## src/rtl/m3_speed_ramp_gen.sv

```systemverilog
// Commutation step sequencer for a sensorless motor drive: walks through the
// electrical steps at a programmable period, ramps the period up/down on
// request once every few electrical rounds, manages a power level and
// performs a controlled slow-down before reversing the rotation direction.
module m3_speed_ramp_gen #(
  parameter int PERIOD_W   = 22,
  parameter int PERIOD_MIN = 40,
  parameter int PERIOD_MAX = 4000000,
  parameter int STEPS      = 12,
  parameter int RATE_SHIFT = 4,
  parameter int ROUND_DIV  = 3,
  parameter int POWER_W    = 10,
  parameter int POWER_MAX  = 1000,
  parameter int POWER_INIT = 100,
  parameter int POWER_STEP = 10
) (
  input  logic                clkI,
  input  logic                rstI,
  input  logic                startI,
  input  logic                forceStopI,
  input  logic                invRotateI,
  input  logic                speedIncI,
  input  logic                speedDecI,
  input  logic                powerIncI,
  input  logic                powerDecI,
  output logic [3:0]          stepO,
  output logic                stepStbO,
  output logic                roundStbO,
  output logic [PERIOD_W-1:0] periodO,
  output logic [POWER_W-1:0]  powerO,
  output logic                dirO,
  output logic [1:0]          stateO
);

  typedef enum logic [1:0] {IDLE = 2'd0, RUN = 2'd1, REVERSE = 2'd2} stateT;
  typedef enum logic [1:0] {REQ_NONE = 2'd0, REQ_INC = 2'd1, REQ_DEC = 2'd2} reqT;

  localparam logic [PERIOD_W-1:0] PMAX      = PERIOD_W'(PERIOD_MAX);
  localparam logic [PERIOD_W-1:0] PMIN      = PERIOD_W'(PERIOD_MIN);
  localparam logic [PERIOD_W:0]   PMAX_X    = (PERIOD_W+1)'(PERIOD_MAX);
  localparam logic [PERIOD_W:0]   PMIN_X    = (PERIOD_W+1)'(PERIOD_MIN);
  localparam logic [3:0]          STEP_LAST = 4'(STEPS - 1);
  localparam logic [7:0]          PRE_INIT  = 8'(ROUND_DIV);
  localparam logic [POWER_W-1:0]  PWR_MAX   = POWER_W'(POWER_MAX);
  localparam logic [POWER_W-1:0]  PWR_INIT  = POWER_W'(POWER_INIT);
  localparam logic [POWER_W-1:0]  PWR_STEP  = POWER_W'(POWER_STEP);
  localparam logic [POWER_W:0]    PWR_MAX_X = (POWER_W+1)'(POWER_MAX);
  localparam logic [POWER_W:0]    PWR_STP_X = (POWER_W+1)'(POWER_STEP);

  stateT               state;
  reqT                 prevReq;
  logic [PERIOD_W-1:0] remain;
  logic [7:0]          prescaler;

  logic                wrap;
  logic [3:0]          stepNext;
  logic [PERIOD_W:0]   periodX;
  logic [PERIOD_W:0]   delta;
  logic [PERIOD_W:0]   upSum;
  logic [PERIOD_W:0]   downDiff;
  logic [PERIOD_W-1:0] periodUp;
  logic [PERIOD_W-1:0] periodDown;
  logic [POWER_W:0]    powerSum;
  logic [POWER_W-1:0]  powerNext;
  reqT                 req;
  stateT               roundState;
  logic [PERIOD_W-1:0] roundPeriod;
  logic [7:0]          roundPresc;
  logic                roundDir;
  reqT                 roundPrev;

  assign stateO = state;

  // Next step / saturated period and power candidates, plus the decision
  // taken at a round boundary (ramp, reversal progress, direction flip).
  always_comb begin
    wrap        = dirO ? (stepO == 4'd0) : (stepO == STEP_LAST);
    stepNext    = dirO ? (wrap ? STEP_LAST : stepO - 4'd1)
                       : (wrap ? 4'd0 : stepO + 4'd1);
    periodX     = {1'b0, periodO};
    delta       = periodX >> RATE_SHIFT;
    if (delta == '0) delta = (PERIOD_W+1)'(1);
    upSum       = periodX + delta;
    periodUp    = (upSum > PMAX_X) ? PMAX : upSum[PERIOD_W-1:0];
    downDiff    = (periodX > delta) ? periodX - delta : '0;
    periodDown  = (downDiff < PMIN_X) ? PMIN : downDiff[PERIOD_W-1:0];

    powerSum    = {1'b0, powerO} + PWR_STP_X;
    powerNext   = powerO;
    if (powerIncI && !powerDecI)
      powerNext = (powerSum > PWR_MAX_X) ? PWR_MAX : powerSum[POWER_W-1:0];
    else if (powerDecI && !powerIncI)
      powerNext = (powerO < PWR_STEP) ? '0 : powerO - PWR_STEP;

    req         = REQ_NONE;
    if (speedIncI && !speedDecI) req = REQ_INC;
    else if (speedDecI && !speedIncI) req = REQ_DEC;

    roundState  = state;
    roundPeriod = periodO;
    roundPresc  = prescaler;
    roundDir    = dirO;
    roundPrev   = prevReq;
    case (state)
      RUN: begin
        if (invRotateI != dirO) begin
          roundState = REVERSE;
          roundPrev  = REQ_NONE;
        end else begin
          roundPrev = req;
          if (req == REQ_NONE ||
              (req == REQ_INC && prevReq == REQ_DEC) ||
              (req == REQ_DEC && prevReq == REQ_INC)) begin
            roundPresc = PRE_INIT;
          end else if (prescaler == 8'd0) begin
            roundPresc  = PRE_INIT;
            roundPeriod = (req == REQ_INC) ? periodDown : periodUp;
          end else begin
            roundPresc = prescaler - 8'd1;
          end
        end
      end
      REVERSE: begin
        roundPrev = REQ_NONE;
        if (invRotateI == dirO) begin
          roundState = RUN;
          roundPresc = PRE_INIT;
        end else if (periodO == PMAX) begin
          roundState = RUN;
          roundPresc = PRE_INIT;
          roundDir   = invRotateI;
        end else begin
          roundPeriod = periodUp;
        end
      end
      default: ;
    endcase
  end

  // Main sequencer: stop/idle handling, per-clock step countdown and the
  // registered round-boundary updates.
  always_ff @(posedge clkI) begin
    if (rstI) begin
      state     <= IDLE;
      stepO     <= 4'd0;
      stepStbO  <= 1'b0;
      roundStbO <= 1'b0;
      periodO   <= PMAX;
      remain    <= PMAX;
      prescaler <= PRE_INIT;
      prevReq   <= REQ_NONE;
      powerO    <= PWR_INIT;
      dirO      <= 1'b0;
    end else if (!startI || forceStopI) begin
      state     <= IDLE;
      stepO     <= 4'd0;
      stepStbO  <= 1'b0;
      roundStbO <= 1'b0;
      periodO   <= PMAX;
      remain    <= PMAX;
      prescaler <= PRE_INIT;
      prevReq   <= REQ_NONE;
      if (state == IDLE) dirO <= invRotateI;
    end else if (state == IDLE) begin
      state     <= RUN;
      dirO      <= invRotateI;
      remain    <= PMAX;
      stepStbO  <= 1'b0;
      roundStbO <= 1'b0;
    end else begin
      stepStbO  <= 1'b0;
      roundStbO <= 1'b0;
      if (remain == PERIOD_W'(1)) begin
        stepStbO <= 1'b1;
        stepO    <= stepNext;
        if (wrap) begin
          roundStbO <= 1'b1;
          state     <= roundState;
          periodO   <= roundPeriod;
          prescaler <= roundPresc;
          dirO      <= roundDir;
          prevReq   <= roundPrev;
          powerO    <= powerNext;
          remain    <= roundPeriod;
        end else begin
          remain <= periodO;
        end
      end else begin
        remain <= remain - PERIOD_W'(1);
      end
    end
  end

endmodule

```

## config.mk

```make
export PLATFORM = asap7
export DESIGN_NAME = m3_speed_ramp_gen
export DESIGN_NICKNAME = d
export VERILOG_FILES = /design/src/rtl/m3_speed_ramp_gen.sv
export SDC_FILE = /design/constraint.sdc
export NUM_CORES = 1
export LEC_CHECK = 0
export BUFFER_PORTS_ARGS = -buffer_cell BUFx2_ASAP7_75t_R
export CORE_MARGIN = 1.2
export CORE_UTILIZATION = 50
export CORNER = BC
export DETAILED_ROUTE_END_ITERATION = 7
export PLACE_DENSITY = 0.75
export SYNTH_ARGS = -nofsm -noshare
export SYNTH_HDL_FRONTEND = slang
export SYNTH_SLANG_ARGS = --single-unit
```

## constraint.sdc

```tcl
# times in ps, capacitances in fF
create_clock -name clkI -period 1150 [get_ports clkI]
set_input_delay 230 -clock clkI [delete_from_list [all_inputs] [get_ports clkI]]
set_output_delay 230 -clock clkI [all_outputs]
set_load 2 [all_outputs]
```

* Word-level counts from Yosys, hierarchy flattened *
Cells that the tools add are included.

storage, ports and cells
  flip-flop bits (word level) = 73
  bits of input ports = 9
  output and inout port bits = 41

operators by class
  add/subtract/negate cells = 8
  $lt $le $gt $ge = 5
  eq/ne operators = 18
  multiplexer cells = 48
  bitwise operators = 3
  reductions and logical operators = 36

operators with widths
  cell                   count
  $mux 22                10
  $pmux 22 s2            1
  $mux 10                4
  $mux 8                 5
  $add 22x18->23         1
  $gt 23x22->1 const B   1
  $logic_not 23->1       1
  $lt 23x6->1 const B    1
  $mux 23                1
  $sub 22x18->23         1
  $eq 22x1->1 const B    1
  $eq 22x22->1 const B   1
  $gt 22x18->1           1
  $sub 22x1->22 const B  1
  $mux 18                1
  $pmux 8 s2             1
  $reduce_and 5->1       3
  $mux 1                 14
  $mux 2                 6
  $mux 4                 3
  $reduce_and 6->1       2
  $reduce_bool 2->1      6
  $add 10x4->11 const B  1
  $gt 11x10->1 const B   1
  28 further kinds       50

* Longest topological paths before layout *
  word-level depth = 13
  depth in mapped cells = 19

* Worst setup path before layout *
Ideal clock, no wire load.

  path type = reg2reg
  start point = register periodO[18]
  end point = register periodO[1]
  library setup time = 15.4 ps
  arrival time = 451.2 ps
  data required time = 1,134.6 ps
  setup slack = 683.4 ps
  cell stages (with the launch flop) = 20
  buffers on the path = 2
  clock period less this slack = 466.6 ps
  cells stage by stage = DFFHQNx1 > BUFx6f > AND4x2 > AND5x2 > AOI21x1 > NOR2x1 > FAx1 > MAJx2 > OAI21x1 > AO221x1 > AO211x2 > OA211x2 > AO221x1 > AO211x2 > AO211x2 > AO21x1 > BUFx3 > AND2x4 > AO221x1 > AO32x1

between the ends
  word-level cells in the longest chain between the ends = 12
  elaborated cells between the ends (all ways) = 19
  those cells by class = add/sub (2); order compare (3); eq/ne (1); mux (12); reduce/logical (1)

ends and longest elaborated chain
  what                                            RTL line  text
  start: declaration                              29        output logic [PERIOD_W-1:0] periodO,
  start signal: assignment                        179       periodO <= roundPeriod;
  $logic_not 23->1                                82        if (delta == '0) delta = (PERIOD_W+1)'(1);
  $mux 18                                         82
  $sub 22x18->23 or $gt 22x18->1 (tied branches)  85        downDiff = (periodX > delta) ? periodX - delta : '0;
  $mux 23                                         85
  $lt 23x6->1                                     86        periodDown = (downDiff < PMIN_X) ? PMIN : downDiff[PERIOD_W-1:0];
  $mux 22                                         86
  $mux 22                                         117       roundPeriod = (req == REQ_INC) ? periodDown : periodUp;
  $mux 22                                         115       end else if (prescaler == 8'd0) begin
  $mux 22                                         111       if (req == REQ_NONE ||
  $mux 22                                         106       if (invRotateI != dirO) begin
  $pmux 22 s2 *                                   104       case (state)
  $mux 22 *                                       -

Mark *: on every way between the ends. The rest lies on a longest branch, timed or not.
A chain may end at the register's enable or synchronous reset.

* Final worst setup path *
  start point = register periodO[18]
  end point = register periodO[9]

Same word-level chain as after synthesis.

==> impl_metrics.tcl <==
set metrics [dict create \
    status "finished clean" \
    power_density_nw_per_um2 1540 \
    diodes 0 \
    pre_cts_slack_ps 579 \
    ys_seq_area_share_pct 17.3 \
    cp-start-kind "register" \
    hold_viol_final 0 \
    post_cts_resized 0 \
    setup_viol 0 \
    io_pins 50 \
    yosysTopAreaCell "DFFHQNx1" \
    grt_pass1_wl_um 4760 \
    viasPerCell 8.97 \
    grt_overflow 0 \
    fin_ws_ps 588 \
    ys_types 50 \
    clk_latency_ps 48 \
    die_area_sq_um 324 \
    ys.warnings.count 1 \
    synth-seq-cells 72 \
    first_iter_violations 299 \
    cts_buffers 9 \
    n_fill_cell 1282 \
    cts_tree "done" \
    clkTransAtPathRegs_ps 19 \
    postCtsSetupRepairBufs 0 \
    nets 1039 \
    die_w_um 18.0 \
    r2r-start "periodO[18]" \
    initial_core_util_pct 51.0 \
    layout_common_cells "86 x AO21x1, 83 x INVx1, 72 x DFFHQNx1" \
    finalSetupTns_ps 0 \
    path_max_fanout 18 \
    r2r_setup_slack_ps 588 \
    dr_wl_m3_um 1550 \
    cts_max_path_buffers 2 \
    die_h_um 18.0 \
    ctsHoldBuffers 0 \
    synth-main-ff-cell "DFFHQNx1" \
    finClkSkew_ps 3.62 \
    via_count 10295 \
    grtUsagem2_pct 27.8 \
    grtUsageTotal_pct 11.4 \
    reg2reg_depth 17 \
    firstDrtPassIters 4 \
    avgRoutedWirePerCell_um 2.77 \
    m4_usage_pct 2.90 \
    final_max_slew_viol_count 0 \
    async_flop_share_pct 0 \
    cts-root-buf "BUFx4" \
    drive_gt1_share_pct 36.7 \
    grt_use_m3_pct 23.2 \
    rsz0062_at_grt "no" \
    r2r_end "periodO[9]" \
    period_minus_slack_ps 562 \
    maxSlewHeadroom_pct 55.1 \
    std_cell_rows 57 \
    criticalPathCategory "reg2reg" \
    grt_max_degree 20 \
    worstMarginPinSlew_ps 144 \
    cp.arrival_ps 598 \
    syn2layout_area_growth_pct 3.80 \
    clock-sinks 72 \
    numPortBuffers 48 \
    end_kind "register" \
    route.m4.wl_um 444 \
    syn-num-nets 1036 \
    synthesis.area_sq_um 122 \
    cp_data_required_time_ps 1186 \
    holdPathEnd "prescaler[7]" \
    drc 0 \
    min_path_type "reg2reg" \
    finalCritPeriodShare_pct 48.9 \
    ant_nets 0 \
    whs_path_depth 2 \
    gp_congestion 0.639 \
    syn_area_per_cell_sq_um 0.119 \
    yosysTopAreaCellShare_pct 17.3 \
    synth_area_leaders "DFFHQNx1 17%, XNOR2x2 7.8%, AO21x1 6.2%" \
    routed_wl_um 3180 \
    max_freq_mhz 1780 \
    peakVddDrop_v 0.000990 \
    final_common_cell "AO21x1" \
    dp_hpwl_um 2410 \
    drv_cap 0 \
    grt-busiest-layer "M2" \
    core-area_sq_um 239 \
    htree_num_levels 3 \
    grt_pass1_vias 8773 \
    min_from "prescaler[7]" \
    total_leakage_power_uw 0.0920 \
    drt-m2-wl_um 1130 \
    synth_cells 1026 \
]
## worst max-delay path, cell delays in order (launching register included)
cell and delay (ps):
DFFHQNx1 90, AND4x2 52, AND5x2 36, AOI21x1 18, NOR2x1 14, FAx1 22, MAJx2 27, OAI21x1 15
AO221x1 36, AO211x2 36, OA211x2 25, AO221x1 26, AO211x2 20, AO211x2 22, AO21x1 34, NAND2x1 28
OA21x2 29, OAI22x1 10
## metal layers
layer	share of wire [%]	vias up
M5	1.5	2
M3	49	862
M6	0.031	0
M2	36	5595
M4	14	75
M7	0	-
M1	-	3761
## worst max path at each step
| stage | end | start | slack [ps] |
|---|---|---|---|
| 2_1_floorplan | periodO[1] | periodO[18] | 683 |
| 3_3_place_gp | remain[3] | rstI | 587 |
| 3_5_place_dp | periodO[5] | rstI | 579 |
| 4_1_cts | periodO[9] | periodO[18] | 602 |
| 5_1_grt | periodO[9] | periodO[18] | 582 |
| 6_report | periodO[9] | periodO[18] | 588 |
## layout make-up
class                   instances  area (sq um)  area share (%)
tie cells                       1        0.0437          0.0347
multi-input cells             808          92.1            73.0
repair buffers                 48          3.50            2.77
inverters                      89          3.98            3.15
clock buffers                  14          2.14            1.70
well taps                     114          3.32            2.63
clock inverters                 2         0.146           0.116
flip-flops and latches         72          21.0            16.6
## per-stage QoR
step	total power [uW]	area (sq um)	utilization (%)	hold slack, ps	std cells
finish	194	126	52.9	42.1	1148
floorplan	110	122	-	39.9	1026
CTS	193	126	52.9	41.8	1148
detailed placement	112	124	52.0	41.6	1132
global placement	112	124	52.0	41.4	1132
global route	197	126	52.9	44.7	1148
## registers in the layout (all words and copies together) (netlist names)
name	cells
prescaler	8
stateO	2
stepO	4
dirO	1
remain	22
prevReq	2
powerO	9
roundStbO	1
stepStbO	1
periodO	22
## power by group
part	internal [uW]	switching [uW]	total [uW]
registers	94.0	0.557	94.6
clock network	48.8	36.7	85.5
logic	5.94	7.91	13.9
total	149	45.1	194
## Yosys cell counts (25+ instances only)
cell / instances
AND3x1: 59
XNOR2x2: 59
AND4x1: 38
OA211x2: 32
OR3x1: 36
DFFHQNx1: 72
AO21x1: 86
BUFx2: 40
NOR2x1: 32
AND2x2: 55
NAND2x1: 70
OR2x2: 26
AOI21x1: 28
INVx1: 83
OA21x2: 49
OAI21x1: 25
## kinds of logic after synthesis
| kind of cell | share of synthesized area [%] |
|---|---|
| fa+ha+maj | 2.43 |
| flops | 17.3 |
| buf+inv | 6.97 |
| other cells | 0.0360 |
| xor+xnor | 11.1 |
| compound gates | 34.0 |
| simple gates | 28.2 |
(Power assumes the default switching activity.)
